--- config.mk ---
export PLATFORM = asap7
export DESIGN_NAME = load_store_unit_flat
export DESIGN_NICKNAME = d
export VERILOG_FILES = /design/src/rtl/lsu_pkg.sv /design/src/rtl/lsu_if.sv /design/src/rtl/lsu_lane_align.sv /design/src/rtl/load_store_unit.sv /design/src/flat_wrapper.sv
export SDC_FILE = /design/constraint.sdc
export NUM_CORES = 1
export LEC_CHECK = 0
export ABC_AREA = 0
export BUFFER_PORTS_ARGS = -buffer_cell BUFx2_ASAP7_75t_R
export CELL_PAD_IN_SITES_DETAIL_PLACEMENT = 0
export CELL_PAD_IN_SITES_GLOBAL_PLACEMENT = 1
export CORE_ASPECT_RATIO = 1.2
export CORE_MARGIN = 1.5
export CORE_UTILIZATION = 46
export CORNER = TC
export CTS_CLUSTER_SIZE = 28
export DETAILED_ROUTE_END_ITERATION = 10
export GPL_ROUTABILITY_DRIVEN = 0
export PLACE_DENSITY_LB_ADDON = 0.1
export SKIP_CTS_REPAIR_TIMING = 1
export SLEW_MARGIN = 20
export SYNTH_ARGS = -nofsm -noshare
export SYNTH_HDL_FRONTEND = slang
export SYNTH_SLANG_ARGS = --single-unit
--- constraint.sdc ---
# times in ps, capacitances in fF
create_clock -name clk -period 586 [get_ports clk]
set_input_delay 87.9 -clock clk [delete_from_list [all_inputs] [get_ports clk]]
set_output_delay 87.9 -clock clk [all_outputs]
set_load 5 [all_outputs]
--- src/rtl/lsu_pkg.sv ---
// Shared types for the load/store unit: FSM states, RV32I width codes,
// the request payload and a funct3 legality helper.
package lsu_pkg;

    localparam int unsigned XLEN     = 32;
    localparam int unsigned F3_WIDTH = 3;
    localparam int unsigned RD_WIDTH = 5;

    localparam logic [F3_WIDTH-1:0] F3_B  = 3'b000;
    localparam logic [F3_WIDTH-1:0] F3_H  = 3'b001;
    localparam logic [F3_WIDTH-1:0] F3_W  = 3'b010;
    localparam logic [F3_WIDTH-1:0] F3_BU = 3'b100;
    localparam logic [F3_WIDTH-1:0] F3_HU = 3'b101;

    typedef enum logic [2:0] {
        S_IDLE,
        S_READ,
        S_CAPTURE,
        S_WRITE,
        S_RESPOND
    } lsu_state_e;

    typedef struct packed {
        logic                write;
        logic [F3_WIDTH-1:0] funct3;
        logic [XLEN-1:0]     addr;
        logic [XLEN-1:0]     wdata;
        logic [RD_WIDTH-1:0] rd;
    } lsu_req_t;

    // Unsigned widths exist only for loads.
    function automatic logic funct3_legal(input logic write, input logic [F3_WIDTH-1:0] funct3);
        logic legal;
        case (funct3)
            F3_B, F3_H, F3_W: legal = 1'b1;
            F3_BU, F3_HU:     legal = !write;
            default:          legal = 1'b0;
        endcase
        return legal;
    endfunction

endpackage

--- src/rtl/lsu_if.sv ---
// Core-request / response / data-memory bundle of the load/store unit.
// slave  : the load/store unit itself.
// master : the surrounding core + memory.
interface lsu_if #(
    parameter int unsigned ADDR_WIDTH = 4
) ();
    logic                  req_valid;
    logic                  req_ready;
    logic                  req_write;
    logic [2:0]            req_funct3;
    logic [31:0]           req_addr;
    logic [31:0]           req_wdata;
    logic [4:0]            req_rd;
    logic                  rsp_valid;
    logic [31:0]           rsp_data;
    logic [4:0]            rsp_rd;
    logic                  rsp_fault;
    logic                  busy;
    logic [ADDR_WIDTH-1:0] mem_addr;
    logic                  mem_we;
    logic [31:0]           mem_wdata;
    logic [31:0]           mem_rdata;

    modport slave (
        input  req_valid, req_write, req_funct3, req_addr, req_wdata, req_rd, mem_rdata,
        output req_ready, rsp_valid, rsp_data, rsp_rd, rsp_fault, busy,
               mem_addr, mem_we, mem_wdata
    );

    modport master (
        output req_valid, req_write, req_funct3, req_addr, req_wdata, req_rd, mem_rdata,
        input  req_ready, rsp_valid, rsp_data, rsp_rd, rsp_fault, busy,
               mem_addr, mem_we, mem_wdata
    );
endinterface

--- src/rtl/lsu_lane_align.sv ---
// Combinational lane logic: extracts/extends load data from a memory word
// and merges sub-word store data into the word read back from memory.
//   funct3, byte_off    : latched width code and addr[1:0]
//   mem_rdata, req_wdata: word read from memory, latched store data
//   load_data_c         : extended load result
//   store_word_c        : full word to write back
module lsu_lane_align
    import lsu_pkg::*;
(
    input  logic [F3_WIDTH-1:0] funct3,
    input  logic [1:0]          byte_off,
    input  logic [XLEN-1:0]     mem_rdata,
    input  logic [XLEN-1:0]     req_wdata,
    output logic [XLEN-1:0]     load_data_c,
    output logic [XLEN-1:0]     store_word_c
);
    logic [7:0]  byte_lane;
    logic [15:0] half_lane;

    always_comb begin
        byte_lane    = mem_rdata[{byte_off, 3'b000} +: 8];
        half_lane    = byte_off[1] ? mem_rdata[31:16] : mem_rdata[15:0];
        load_data_c  = mem_rdata;
        store_word_c = req_wdata;
        case (funct3)
            F3_B: begin
                load_data_c  = {{24{byte_lane[7]}}, byte_lane};
                store_word_c = mem_rdata;
                store_word_c[{byte_off, 3'b000} +: 8] = req_wdata[7:0];
            end
            F3_BU: load_data_c = {24'd0, byte_lane};
            F3_H: begin
                load_data_c  = {{16{half_lane[15]}}, half_lane};
                store_word_c = byte_off[1] ? {req_wdata[15:0], mem_rdata[15:0]}
                                           : {mem_rdata[31:16], req_wdata[15:0]};
            end
            F3_HU:   load_data_c = {16'd0, half_lane};
            default: ;
        endcase
    end
endmodule

--- src/rtl/load_store_unit.sv ---
// Sequences one byte-addressed load/store at a time onto a word-addressed
// memory with a registered read port. Sub-word stores are read-modify-write.
//   clk, rst : clock, synchronous active-high reset
//   bus      : request/response handshake and data-memory port (lsu_if.slave)
module load_store_unit
    import lsu_pkg::*;
#(
    parameter int unsigned ADDR_WIDTH = 4
) (
    input  logic clk,
    input  logic rst,
    lsu_if.slave bus
);
    lsu_state_e state_q, state_d;
    lsu_req_t   req_in;

    logic accept_c, fault_c, misaligned_c, out_of_range_c, req_ready_c, busy_c, mem_we_c;

    logic                  write_q;
    logic [F3_WIDTH-1:0]   funct3_q;
    logic [1:0]            byte_off_q;
    logic [XLEN-1:0]       wdata_q;
    logic [RD_WIDTH-1:0]   rd_q;

    logic [XLEN-1:0]       load_data_c, store_word_c;

    logic [ADDR_WIDTH-1:0] mem_addr_q;
    logic [XLEN-1:0]       mem_wdata_q;
    logic                  rsp_valid_q, rsp_fault_q;
    logic [XLEN-1:0]       rsp_data_q;
    logic [RD_WIDTH-1:0]   rsp_rd_q;

    assign req_in = '{write:  bus.req_write,
                      funct3: bus.req_funct3,
                      addr:   bus.req_addr,
                      wdata:  bus.req_wdata,
                      rd:     bus.req_rd};

    // Fault check on the incoming request; faults skip memory entirely.
    always_comb begin
        misaligned_c = 1'b0;
        case (req_in.funct3)
            F3_H, F3_HU: misaligned_c = req_in.addr[0];
            F3_W:        misaligned_c = (req_in.addr[1:0] != 2'b00);
            default:     misaligned_c = 1'b0;
        endcase
        out_of_range_c = (req_in.addr >> (ADDR_WIDTH + 2)) != XLEN'(0);
        fault_c = !funct3_legal(req_in.write, req_in.funct3) || misaligned_c || out_of_range_c;
    end

    // State register.
    always_ff @(posedge clk) begin
        if (rst) state_q <= S_IDLE;
        else     state_q <= state_d;
    end

    // Next state plus the handshake/strobe outputs that must drop with rst.
    always_comb begin
        state_d     = state_q;
        req_ready_c = (state_q == S_IDLE) && !rst;
        busy_c      = (state_q != S_IDLE) && !rst;
        mem_we_c    = (state_q == S_WRITE) && !rst;
        accept_c    = bus.req_valid && req_ready_c;
        case (state_q)
            S_IDLE: begin
                if (accept_c) begin
                    if (fault_c)                                 state_d = S_RESPOND;
                    else if (req_in.write && req_in.funct3 == F3_W) state_d = S_WRITE;
                    else                                         state_d = S_READ;
                end
            end
            S_READ:    state_d = S_CAPTURE;
            S_CAPTURE: state_d = write_q ? S_WRITE : S_RESPOND;
            S_WRITE:   state_d = S_RESPOND;
            S_RESPOND: state_d = S_IDLE;
            default:   state_d = S_IDLE;
        endcase
    end

    lsu_lane_align u_lane_align (
        .funct3       (funct3_q),
        .byte_off     (byte_off_q),
        .mem_rdata    (bus.mem_rdata),
        .req_wdata    (wdata_q),
        .load_data_c  (load_data_c),
        .store_word_c (store_word_c)
    );

    // Request latches, word buffer (doubles as mem_wdata) and response registers.
    always_ff @(posedge clk) begin
        if (rst) begin
            write_q     <= 1'b0;
            funct3_q    <= '0;
            byte_off_q  <= '0;
            wdata_q     <= '0;
            rd_q        <= '0;
            mem_addr_q  <= '0;
            mem_wdata_q <= '0;
            rsp_valid_q <= 1'b0;
            rsp_fault_q <= 1'b0;
            rsp_data_q  <= '0;
            rsp_rd_q    <= '0;
        end else begin
            rsp_valid_q <= (state_d == S_RESPOND);
            if (accept_c) begin
                write_q    <= req_in.write;
                funct3_q   <= req_in.funct3;
                byte_off_q <= req_in.addr[1:0];
                wdata_q    <= req_in.wdata;
                rd_q       <= req_in.rd;
                mem_addr_q <= req_in.addr[ADDR_WIDTH+1:2];
                if (fault_c) begin
                    rsp_fault_q <= 1'b1;
                    rsp_data_q  <= '0;
                    rsp_rd_q    <= req_in.write ? RD_WIDTH'(0) : req_in.rd;
                end else if (req_in.write && req_in.funct3 == F3_W) begin
                    mem_wdata_q <= req_in.wdata;
                end
            end
            if (state_q == S_CAPTURE) begin
                mem_wdata_q <= write_q ? store_word_c : bus.mem_rdata;
                if (!write_q) begin
                    rsp_fault_q <= 1'b0;
                    rsp_data_q  <= load_data_c;
                    rsp_rd_q    <= rd_q;
                end
            end
            if (state_q == S_WRITE) begin
                rsp_fault_q <= 1'b0;
                rsp_data_q  <= '0;
                rsp_rd_q    <= '0;
            end
        end
    end

    assign bus.req_ready = req_ready_c;
    assign bus.busy      = busy_c;
    assign bus.mem_we    = mem_we_c;
    assign bus.mem_addr  = mem_addr_q;
    assign bus.mem_wdata = mem_wdata_q;
    assign bus.rsp_valid = rsp_valid_q;
    assign bus.rsp_fault = rsp_fault_q;
    assign bus.rsp_data  = rsp_data_q;
    assign bus.rsp_rd    = rsp_rd_q;

endmodule

--- src/flat_wrapper.sv ---
// flat-port wrapper written by rule: the top's interface ports become plain ports
module load_store_unit_flat import lsu_pkg::*;
#(
    parameter int unsigned ADDR_WIDTH = 4
)
  (clk, rst, bus_req_valid, bus_req_write, bus_req_funct3, bus_req_addr, bus_req_wdata, bus_req_rd, bus_mem_rdata, bus_req_ready, bus_rsp_valid, bus_rsp_data, bus_rsp_rd, bus_rsp_fault, bus_busy, bus_mem_addr, bus_mem_we, bus_mem_wdata);
  lsu_if #(.ADDR_WIDTH(ADDR_WIDTH)) bus_i ();
  input  logic clk;
  input  logic rst;
  input wire logic [$bits(bus_i.req_valid)-1:0] bus_req_valid;
  input wire logic [$bits(bus_i.req_write)-1:0] bus_req_write;
  input wire logic [$bits(bus_i.req_funct3)-1:0] bus_req_funct3;
  input wire logic [$bits(bus_i.req_addr)-1:0] bus_req_addr;
  input wire logic [$bits(bus_i.req_wdata)-1:0] bus_req_wdata;
  input wire logic [$bits(bus_i.req_rd)-1:0] bus_req_rd;
  input wire logic [$bits(bus_i.mem_rdata)-1:0] bus_mem_rdata;
  output wire logic [$bits(bus_i.req_ready)-1:0] bus_req_ready;
  output wire logic [$bits(bus_i.rsp_valid)-1:0] bus_rsp_valid;
  output wire logic [$bits(bus_i.rsp_data)-1:0] bus_rsp_data;
  output wire logic [$bits(bus_i.rsp_rd)-1:0] bus_rsp_rd;
  output wire logic [$bits(bus_i.rsp_fault)-1:0] bus_rsp_fault;
  output wire logic [$bits(bus_i.busy)-1:0] bus_busy;
  output wire logic [$bits(bus_i.mem_addr)-1:0] bus_mem_addr;
  output wire logic [$bits(bus_i.mem_we)-1:0] bus_mem_we;
  output wire logic [$bits(bus_i.mem_wdata)-1:0] bus_mem_wdata;
  assign bus_i.req_valid = bus_req_valid;
  assign bus_i.req_write = bus_req_write;
  assign bus_i.req_funct3 = bus_req_funct3;
  assign bus_i.req_addr = bus_req_addr;
  assign bus_i.req_wdata = bus_req_wdata;
  assign bus_i.req_rd = bus_req_rd;
  assign bus_i.mem_rdata = bus_mem_rdata;
  assign bus_req_ready = bus_i.req_ready;
  assign bus_rsp_valid = bus_i.rsp_valid;
  assign bus_rsp_data = bus_i.rsp_data;
  assign bus_rsp_rd = bus_i.rsp_rd;
  assign bus_rsp_fault = bus_i.rsp_fault;
  assign bus_busy = bus_i.busy;
  assign bus_mem_addr = bus_i.mem_addr;
  assign bus_mem_we = bus_i.mem_we;
  assign bus_mem_wdata = bus_i.mem_wdata;
  load_store_unit #(.ADDR_WIDTH(ADDR_WIDTH)) u_core (.clk(clk), .rst(rst), .bus(bus_i));
endmodule
After elaboration in Yosys (flattened, before gate mapping)
Cells that the tools add are included.
Storage, ports and cells
  input port bits: 108
  output and inout bits: 78
  register bits after elaboration: 121
  logic and storage cells: 81
Operators by class
  reduce and logical (&&, ||, !) cells: 23
  multiplexer cells: 30
  shifts and indexed selects: 3
  $add $sub $neg: 1
  eq/ne operators: 12
Operators by type and width (count)
  32-bit 2-to-1 mux: 10
  32-bit one-hot mux with 4 select lines: 1
  32-bit one-hot mux with 2 select lines: 1
  32-bit bitwise mux: 1
  32-bit nonzero test: 1
  8-bit by 7-bit variable shift with 32-bit output, first input constant: 1
  32-bit by 6-bit variable part select with 8-bit output: 1
  8-bit by 7-bit variable part select with 32-bit output: 1
  5-bit 2-to-1 mux: 5
  16-bit 2-to-1 mux: 1
  3-bit equality test, second input constant: 5
  3-bit one-hot mux with 4 select lines: 1
  3-bit by 1-bit equality test with 1-bit output, second input constant: 3
  3-bit by 2-bit equality test with 1-bit output, second input constant: 3
  3-bit logical NOT: 3
  3-bit 2-to-1 mux: 3
  5-bit negation with 7-bit output: 1
  2-bit nonzero test: 3
  2-bit OR reduction: 3
  1-bit logical AND: 5
  1-bit 2-to-1 mux: 4
  1-bit one-hot mux with 2 select lines: 2
  1-bit logical NOT: 3
  3-bit AND reduction: 1
  5 further kinds: 6

Depth between registers and ports, before layout
Gate-level depths: netlist of the first run.
  depth in word-level cells: 10
  gate-level depth with buffers: 9
  gate-level depth less buffers: 6

Cells and area by module
Synthesis of the first run repeated with hierarchy kept, for this count alone.
Unflattened totals
  cells, all modules: 906
  area total of the unflattened synthesis: 105.428 µm²
Modules (own cells, without submodules)
  load_store_unit: area an instance 84.899 µm², times used 1, cells each 710, sequential area each 34.992 µm²
  lsu_lane_align: area an instance 20.529 µm², times used 1, cells each 196, sequential area each 0.000 µm²

Worst setup path after synthesis of the first run
No wires, ideal clock.
  path kind: input to register
  start point: in bus_req_addr[27]
  end point: reg u_core.rsp_data_q[24], in the netlist u_core.bus.rsp_data[24]
  buffers on the path: 3
  slack: 240.8 ps
  required time: 566.4 ps
  data arrival time: 325.7 ps
  cell stages on the path: 9
  setup time: 19.6 ps
  path through: OR4x1 > OR5x1 > OR3x1 > BUFx6f > NOR2x2 > OA21x2 > BUFx6f > BUFx6f > AO22x2
On the way
  longest elaborated chain between the ends: 6
RTL lines
  start, declared: RTL line flat_wrapper.sv:13  | input wire logic [$bits(bus_i.req_addr)-1:0] bus_req_addr;
  32-bit nonzero test *: RTL line load_store_unit.sv:47  | out_of_range_c = (req_in.addr >> (ADDR_WIDTH + 2)) != XLEN'(0);
  1-bit logical OR *: RTL line load_store_unit.sv:48  | fault_c = !funct3_legal(req_in.write, req_in.funct3) || misaligned_c || out_of_range_c;
  32-bit 2-to-1 mux *: RTL line load_store_unit.sv:112  | if (fault_c) begin
  32-bit 2-to-1 mux *: RTL line load_store_unit.sv:105  | if (accept_c) begin
  32-bit 2-to-1 mux: RTL line load_store_unit.sv:122  | if (!write_q) begin
  32-bit 2-to-1 mux *: RTL line load_store_unit.sv:120  | if (state_q == S_CAPTURE) begin
  end signal, assigned: RTL line load_store_unit.sv:124  | rsp_data_q <= load_data_c;
  end, declared: RTL line load_store_unit.sv:30  | logic [XLEN-1:0] rsp_data_q;
Mark *: on every way between the ends. The rest lies on a longest branch, timed or not.
A chain may end at the register's enable or synchronous reset.

Worst setup path after layout of the first run
  start point: reg u_core.state_q[0]
  end point: reg u_core.mem_wdata_q[23], in the netlist u_core.bus.mem_wdata[23]
On the way
  longest elaborated chain between the ends: 5
  elaborated cells on any way between the ends: 9
  those cells by class: eq/ne (2); mux (1); reduce/logical (6)
RTL lines
  start, declared: RTL line load_store_unit.sv:14  | lsu_state_e state_q, state_d;
  start signal, assigned: RTL line load_store_unit.sv:54  | else state_q <= state_d;
  3-bit logical NOT: RTL line load_store_unit.sv:60  | req_ready_c = (state_q == S_IDLE) && !rst;
  1-bit logical AND: RTL line load_store_unit.sv:60
  1-bit logical AND: RTL line load_store_unit.sv:63  | accept_c = bus.req_valid && req_ready_c;
  2-bit nonzero test (no line)
  3-bit AND reduction (no line)
  end signal, assigned: RTL line load_store_unit.sv:117  | mem_wdata_q <= req_in.wdata;
  end signal, assigned: RTL line load_store_unit.sv:121  | mem_wdata_q <= write_q ? store_word_c : bus.mem_rdata;
  end, declared: RTL line load_store_unit.sv:28  | logic [XLEN-1:0] mem_wdata_q;
Several ways; a longest one is shown, not always the timed one.

==> results.cfg, run 1 <==
[power_and_ir_drop]
vdd_drop_max_uv = 2470
power_leakage_nw = 110
power_density_mw_per_mm2 = 5300
intPower_uw = 470
p_clk_frac = 0.419
seq_power_share = 0.412
swShare = 0.268
p_switching_uw = 172
power_frac_comb = 0.170

[critical_path]
cp_slowest_cell = DFFHQNx1
start_kind = register
crit_path_cell_trace = INVx1, OR3x1, OA31x2, BUFx3, AOI211x1
endpoint_kind = register
critPathTopFamily = compound AO/OA/AOI/OAI gates
path_class = register to register
cp_data_arrival_time_ps = 526
slowest_delay_ps = 110
crit_buf_inv = 2
required_ps = 649
worst-path-stages = 5
r2r_cells = 5
cp_max_fo = 33

[floorplanning]
row_count = 60
die_h_um = 19.5
ios = 186
initial_core_util = 0.470
die_w_um = 16.7
core_area_um2 = 221
die_area_um2 = 326

[final_layout]
drive_gt1_frac = 0.350
layout_common_cells = 190 x BUFx2, 131 x INVx1, 119 x DFFHQNx1, 106 x AO21x1, 61 x OA21x2
multiInputGateArea_um2 = 57.4
regArea_um2 = 35.0
nFillCells = 1271
final_cells = 1142
mostFrequentLayoutCell = BUFx2
post-route-cell-area_um2 = 121
antenna_cells = 0
nets = 1117
syn2layout_area_growth_pct = 16.5

[hold_path]
hold_path_class = primary input to register
whs_path_depth = 2

[detailed_routing]
avgRoutedWirePerCell_um = 2.48
routed_via_density = 7.57
firstDrtPassIters = 4
drt_iter0_drc = 255
drc = 0
drtAntennaViolNets = 0
num_vias = 8649
wirelength_um = 2830

[grt]
grt_pass1_wl_um = 4230
grt_pass1_vias = 7533
grt.total_usage = 0.102
grt_max_degree = 60
grt_overflow = 0

[job]
cap_violations = 0

[sta]
slew-limit-headroom = 0.287
rsz0062_at_grt = false
period_minus_slack_ps = 463
worst_pin_slew_ps = 228
tns_ps = 0
drv_slew = 0
finalSetupViolCount = 0
clock.fmax_mhz = 2160
finClkSkew_ps = 5.80
period_share = 0.790
hold_violations = 0

[placement]
dp_hpwl_um = 2090
dp_cells = 1110
portBuffers = 185
placed_cell_area_um2 = 116

[synthesis]
yosys_warnings = 1
synth.distinct_cells = 34
syn_area_per_cell_um2 = 0.120
synth_nets = 972
postSynthCellCount = 864
synthesis.area_um2 = 104
synthFlopType = DFFHQNx1
ys_async_sr_fraction = 0
ys_ff_latch = 120
seq_area_frac_synth = 0.337

[outcome]
status = completed

[clock_network]
cts_tree = done
clkLatencyLatePin_ps = 84
numCtsBuffers = 17
clk_path_buf_depth = 2
cts_sinks = 120
clk_pin_slew_ps = 15
root_buffer = BUFx4
htree_levels = 4
Yosys cell counts (all sizes together), types with 2 or more instances:
library cell    n  area [um2]
INV           132        5.79
DFFHQN        120        35.0
AO21          106        9.27
BUF            68        5.80
OA21           61        6.23
NAND2          54        4.84
OR3            46        4.02
AO32           36        4.20
AND2           34        2.97
AOI21          34        3.97
OAI21          34        3.97
AO22           30        4.08
AND3           24        2.20
AOI211         18        3.15
AO221          16        2.33
OAI22          15        2.19
OR4            11        1.12
OR2             8       0.700
NOR2            7       0.671
OA211           4       0.467
OA31            2       0.437
area by class of cell:
class                      count  area share
multi-input combinational    544       0.474
sequential                   120       0.289
timing repair buffer         194       0.118
inverter                     132      0.0478
clock buffer                  27      0.0397
tap                          120      0.0289
clock inverter                 5     0.00301
registers in the layout, indices dropped and copies added (netlist names):
signal,flops
u_core.byte_off_q,2
u_core.bus.rsp_data,32
u_core.bus.mem_wdata,32
u_core.funct3_q,3
u_core.bus.rsp_valid,1
u_core.state_q,2
u_core.write_q,1
u_core.wdata_q,32
u_core.bus.mem_addr,4
u_core.bus.rsp_fault,1
u_core.rd_q,5
u_core.bus.rsp_rd,5
final timing paths:
kind / startpoint / to / slack [ps]
max reg2reg: u_core.state_q[0] / u_core.bus.mem_wdata[23] / 123
min: bus_req_addr[2] / u_core.bus.mem_addr[0] / 25
min reg2reg: u_core.bus.mem_wdata[31] / u_core.bus.mem_wdata[31] / 59
max: u_core.state_q[0] / u_core.bus.mem_wdata[23] / 123
stage by stage:
stage	setup slack [ps]	power [mW]	utilization	hold slack, ps
final	123	0.642	0.547	24.7
after CTS	145	0.644	0.547	21.9
after global placement	151	0.379	0.524	59.1
after floorplan	241	0.353	-	56.5
after global routing	109	0.658	0.547	21.2
after detailed placement	149	0.379	0.524	58.3
power groups by stage:
stage / combinational [mW] / clock [mW] / sequential (mW)
after floorplan: 0.0857 / 0 / 0.267
after global placement: 0.108 / 0 / 0.271
after detailed placement: 0.108 / 0 / 0.271
after CTS: 0.108 / 0.271 / 0.264
after global routing: 0.113 / 0.280 / 0.264
final: 0.109 / 0.269 / 0.264
metal layers:
layer	wire [um]	GRT usage
M7	0	0
M6	4	0
M5	154	0.0403
M4	261	0.0313
M3	1270	0.186
M2	1140	0.242
logic make-up after synthesis:
logic type | count (synthesis) | synth area share
AO/OA/AOI/OAI | 357 | 0.389
buffers and inverters | 200 | 0.112
AND/OR/NAND/NOR | 187 | 0.163
flip-flops | 120 | 0.337
No activity file was read; power rests on OpenSTA's default activity.
==> inputs of run 2 (changes only) <==
Settings changed: CORE_UTILIZATION 46 to 38.
Clock period 586 ps to 390 ps, I/O delays scaled along.
==> run 2 against run 1 <==
  * Design area up 5.5%
  * Die area up 17%
  * Clock power up 90%
  * Clock skew up 0.22 ps
  * Largest power group unchanged
  * Highest routed layer is now M5
==> results.cfg, run 2 (synthesis gave the netlist of run 1 again) <==
[power_and_ir_drop]
vdd_drop_max_uv = 2640
p_total_mw = 1.08
power_leakage_nw = 119
power_density_mw_per_mm2 = 8470

[sta]
period_minus_slack_ps = 353
hold_violations = 0
tns_ps = 0
rsz0062_at_grt = false
period_share = 0.905
finalSetupViolCount = 0
clock.fmax_mhz = 2830
worst_pin_slew_ps = 171
slew-limit-headroom = 0.467
drv_slew = 0
finClkSkew_ps = 6.02

[clock_network]
clk_pin_slew_ps = 16
cts_sinks = 120
root_buffer = BUFx4
numCtsBuffers = 17
htree_levels = 4
clk_path_buf_depth = 2
cts_tree = done
clkLatencyLatePin_ps = 85

[critical_path]
critPathTopFamily = compound AO/OA/AOI/OAI gates
cp_common_cell = AO21x1
endpoint_kind = register
rrSetupSlack_ps = 37
r2r-start = u_core.byte_off_q[1]
cp_max_fo = 16
path_class = register to register
cp_slowest_cell = DFFHQNx2
worst-path-stages = 6
start_kind = register
crit_path_cell_trace = INVx1, AO21x1, AO21x1, OA21x2, AO221x1, AOI21x1
crit_buf_inv = 1
required_ps = 455
slowest_delay_ps = 77
r2r-end = u_core.bus.mem_wdata[2]
r2r_cells = 6
cp_data_arrival_time_ps = 418

[final_layout]
layout_common_cells = 232 x BUFx2, 131 x INVx1, 119 x DFFHQNx1, 106 x AO21x1, 61 x OA21x2
antenna_cells = 0
mostFrequentLayoutCell = BUFx2
nFillCells = 1480
syn2layout_area_growth_pct = 22.9
nets = 1178
drive_gt1_frac = 0.387

[grt]
grt_max_degree = 60
grt_pass1_wl_um = 4550
grt.total_usage = 0.0947
grt_overflow = 0
grt_pass1_vias = 7763

[outcome]
status = completed

[hold_path]
whs_path_depth = 3
hold_end = u_core.bus.mem_addr[2]
min-delay-start = bus_req_addr[4]
hold_path_class = primary input to register

[floorplanning]
die_area_um2 = 382
row_count = 66
ios = 186
initial_core_util = 0.387
die_h_um = 21.1
core_area_um2 = 268
die_w_um = 18.1

[detailed_routing]
drt_iter0_drc = 176
drc = 0
firstDrtPassIters = 4
avgRoutedWirePerCell_um = 2.54
routed_via_density = 7.23
wirelength_um = 3090
num_vias = 8786
drtAntennaViolNets = 0

[placement]
portBuffers = 185
dp_hpwl_um = 2280

[job]
cap_violations = 0
## run 2: area by class of cell
type	count	area, um2	share of cell area
inverters	132	5.79	0.0453
clock inverters	3	0.277	0.00217
well taps	132	3.85	0.0301
clock buffers	29	6.40	0.0501
flip-flops and latches	120	35.0	0.274
multi-input cells	544	57.4	0.449
repair buffers	255	19.1	0.149
## run 2: per-layer routing
| metal | wire length [um] | up-vias | global-route usage |
|---|---|---|---|
| M7 | 0 | - | 0 |
| M6 | 0 | 0 | 0 |
| M5 | 134 | 0 | 0.0334 |
| M4 | 248 | 113 | 0.0317 |
| M3 | 1410 | 505 | 0.174 |
| M2 | 1290 | 4722 | 0.226 |
| M1 | - | 3446 | - |
## run 2: through the flow
step	cell area, um2	util	setup WS [ps]	hold WS, ps	cells
floorplan	104	-	71.4	56.5	864
global placement	118	0.438	29.7	58.3	1136
detailed placement	118	0.438	29.5	58.1	1136
CTS	124	0.463	38.5	-8.96	1168
global route	128	0.476	23.9	7.49	1215
finish	128	0.476	36.9	11.2	1215
## run 2: worst max path at each step
stage	from	end	slack [ps]
2_1_floorplan	u_core.bus.rsp_valid	u_core.bus.mem_wdata[0]	71
3_3_place_gp	bus_req_addr[27]	u_core.bus.rsp_data[29]	30
3_5_place_dp	bus_req_addr[27]	u_core.bus.rsp_data[31]	30
4_1_cts	u_core.byte_off_q[1]	u_core.bus.mem_wdata[2]	38
5_1_grt	u_core.state_q[1]	u_core.bus.rsp_data[15]	24
6_report	u_core.byte_off_q[1]	u_core.bus.mem_wdata[2]	37
## run 2: report_power, final
part           leakage, nW  internal, mW  switching, mW  total [mW]
registers             26.7         0.382         0.0127       0.394
logic                 82.5        0.0797         0.0980       0.178
clock network         10.0         0.346          0.164       0.510
## run 2: worst register-to-register path: cells and delay by family (launching register included)
kind	cells	stage delay (ps)
buf+inv	1	59
flops	1	77
compound gates	5	198
==> inputs of run 3 (changes only) <==
Settings changed: RECOVER_POWER from default to 50.
==> run 3 against run 2 <==
  * Clock power is essentially flat
  * Maximum frequency is the same
  * Register-to-register slack is essentially flat
  * Critical endpoint unchanged
  * Core utilization is essentially flat
  * Critical path depth is the same
==> results.cfg, run 3 (synthesis gave the netlist of run 1 again) <==
[sta]
period_minus_slack_ps = 353
tns_ps = 0
rsz0062_at_grt = false
hold_violations = 0
worst_pin_slew_ps = 171
finalSetupViolCount = 0
drv_slew = 0
period_share = 0.905
finClkSkew_ps = 6.02
slew-limit-headroom = 0.467
clock.fmax_mhz = 2830

[power_and_ir_drop]
swShare = 0.254
power_leakage_nw = 119
vdd_drop_max_uv = 2640
seq_power_share = 0.364
p_clk_frac = 0.471
p_switching_uw = 274
power_density_mw_per_mm2 = 8470
power_frac_comb = 0.164
intPower_uw = 808

[floorplanning]
die_h_um = 21.1
die_w_um = 18.1
initial_core_util = 0.387
ios = 186
die_area_um2 = 382
core_area_um2 = 268
row_count = 66

[critical_path]
cp_slowest_cell = DFFHQNx2
start_kind = register
slowest_delay_ps = 77
cp_data_arrival_time_ps = 418
crit_buf_inv = 1
cp_common_cell = AO21x1
required_ps = 455
endpoint_kind = register
path_class = register to register
critPathTopFamily = compound AO/OA/AOI/OAI gates
crit_path_cell_trace = INVx1, AO21x1, AO21x1, OA21x2, AO221x1, AOI21x1
cp_max_fo = 16

[hold_path]
hold_path_class = primary input to register

[clock_network]
cts_sinks = 120
htree_levels = 4
clkLatencyLatePin_ps = 85
root_buffer = BUFx4
cts_tree = done
clk_path_buf_depth = 2
numCtsBuffers = 17
clk_pin_slew_ps = 16

[detailed_routing]
wl_m2_um = 1290
wirelength_um = 3090
firstDrtPassIters = 4
routed_via_density = 7.23
avgRoutedWirePerCell_um = 2.54
drt_iter0_drc = 176
num_vias = 8786
drtAntennaViolNets = 0
route.m4.wl_um = 248
drc = 0
wl_m3_um = 1410

[final_layout]
antenna_cells = 0
layout_common_cells = 233 x BUFx2, 132 x INVx1, 119 x DFFHQNx1, 106 x AO21x1, 61 x OA21x2
syn2layout_area_growth_pct = 22.9
mostFrequentLayoutCell = BUFx2
nets = 1178
post-route-cell-area_um2 = 128
drive_gt1_frac = 0.386
fin_util = 0.476

[grt]
grt_overflow = 0
grt_pass1_vias = 7763
grt_pass1_wl_um = 4550
grt.total_usage = 0.0947
grt_max_degree = 60

[placement]
dp_hpwl_um = 2280
placed_cell_area_um2 = 118
portBuffers = 185

[outcome]
status = completed

[job]
cap_violations = 0
## run 3: changes by cell type in the layout (fill, tap and decap cells not counted)
cell	before	now
BUFx2	232	233
BUFx3	20	19
INVx1	131	132
INVx2	1	0
## run 3: final cells by class
class | count | area, um2
inverters | 132 | 5.77
fillers | 1479 | 141
well taps | 132 | 3.85
flip-flops and latches | 120 | 35.0
clock buffers | 29 | 6.40
repair buffers | 255 | 19.1
multi-input cells | 544 | 57.4
clock inverters | 3 | 0.277
## run 3: worst paths after layout
check	cells after the start	slack [ps]	from	end
min	3	11	bus_req_addr[4]	u_core.bus.mem_addr[2]
min reg2reg	1	58	u_core.bus.mem_wdata[20]	u_core.bus.mem_wdata[20]
max	6	37	u_core.byte_off_q[1]	u_core.bus.mem_wdata[2]
max reg2reg	6	37	u_core.byte_off_q[1]	u_core.bus.mem_wdata[2]
## run 3: metal layers
| metal | vias to the layer above | GRT usage | part of all wire |
|---|---|---|---|
| M1 | 3446 | - | - |
| M2 | 4722 | 0.226 | 0.42 |
| M3 | 505 | 0.174 | 0.46 |
| M4 | 113 | 0.0317 | 0.080 |
| M5 | 0 | 0.0334 | 0.043 |
| M6 | 0 | 0 | 0 |
| M7 | - | 0 | 0 |
## run 3: power groups by stage
| stage | registers [mW] | logic [mW] | clock network (mW) |
|---|---|---|---|
| floorplan | 0.402 | 0.129 | 0 |
| global placement | 0.405 | 0.169 | 0 |
| detailed placement | 0.405 | 0.169 | 0 |
| CTS | 0.394 | 0.169 | 0.515 |
| global route | 0.395 | 0.186 | 0.525 |
| finish | 0.394 | 0.178 | 0.510 |
## run 3: worst min-delay path, delay by kind of cell
kind | cells | cell delay (ps)
buffers and inverters | 2 | 32
AOI/OAI and AO/OA | 1 | 19
## run 3: metrics by stage
step                total power, mW  hold WS [ps]  setup WS (ps)  cells
global placement              0.575          58.3           29.7   1136
detailed placement            0.574          58.1           29.5   1136
floorplan                     0.530          56.5           71.4    864
finish                         1.08          11.2           36.9   1215
global route                   1.11          7.49           23.9   1215
CTS                            1.08         -8.96           38.5   1168
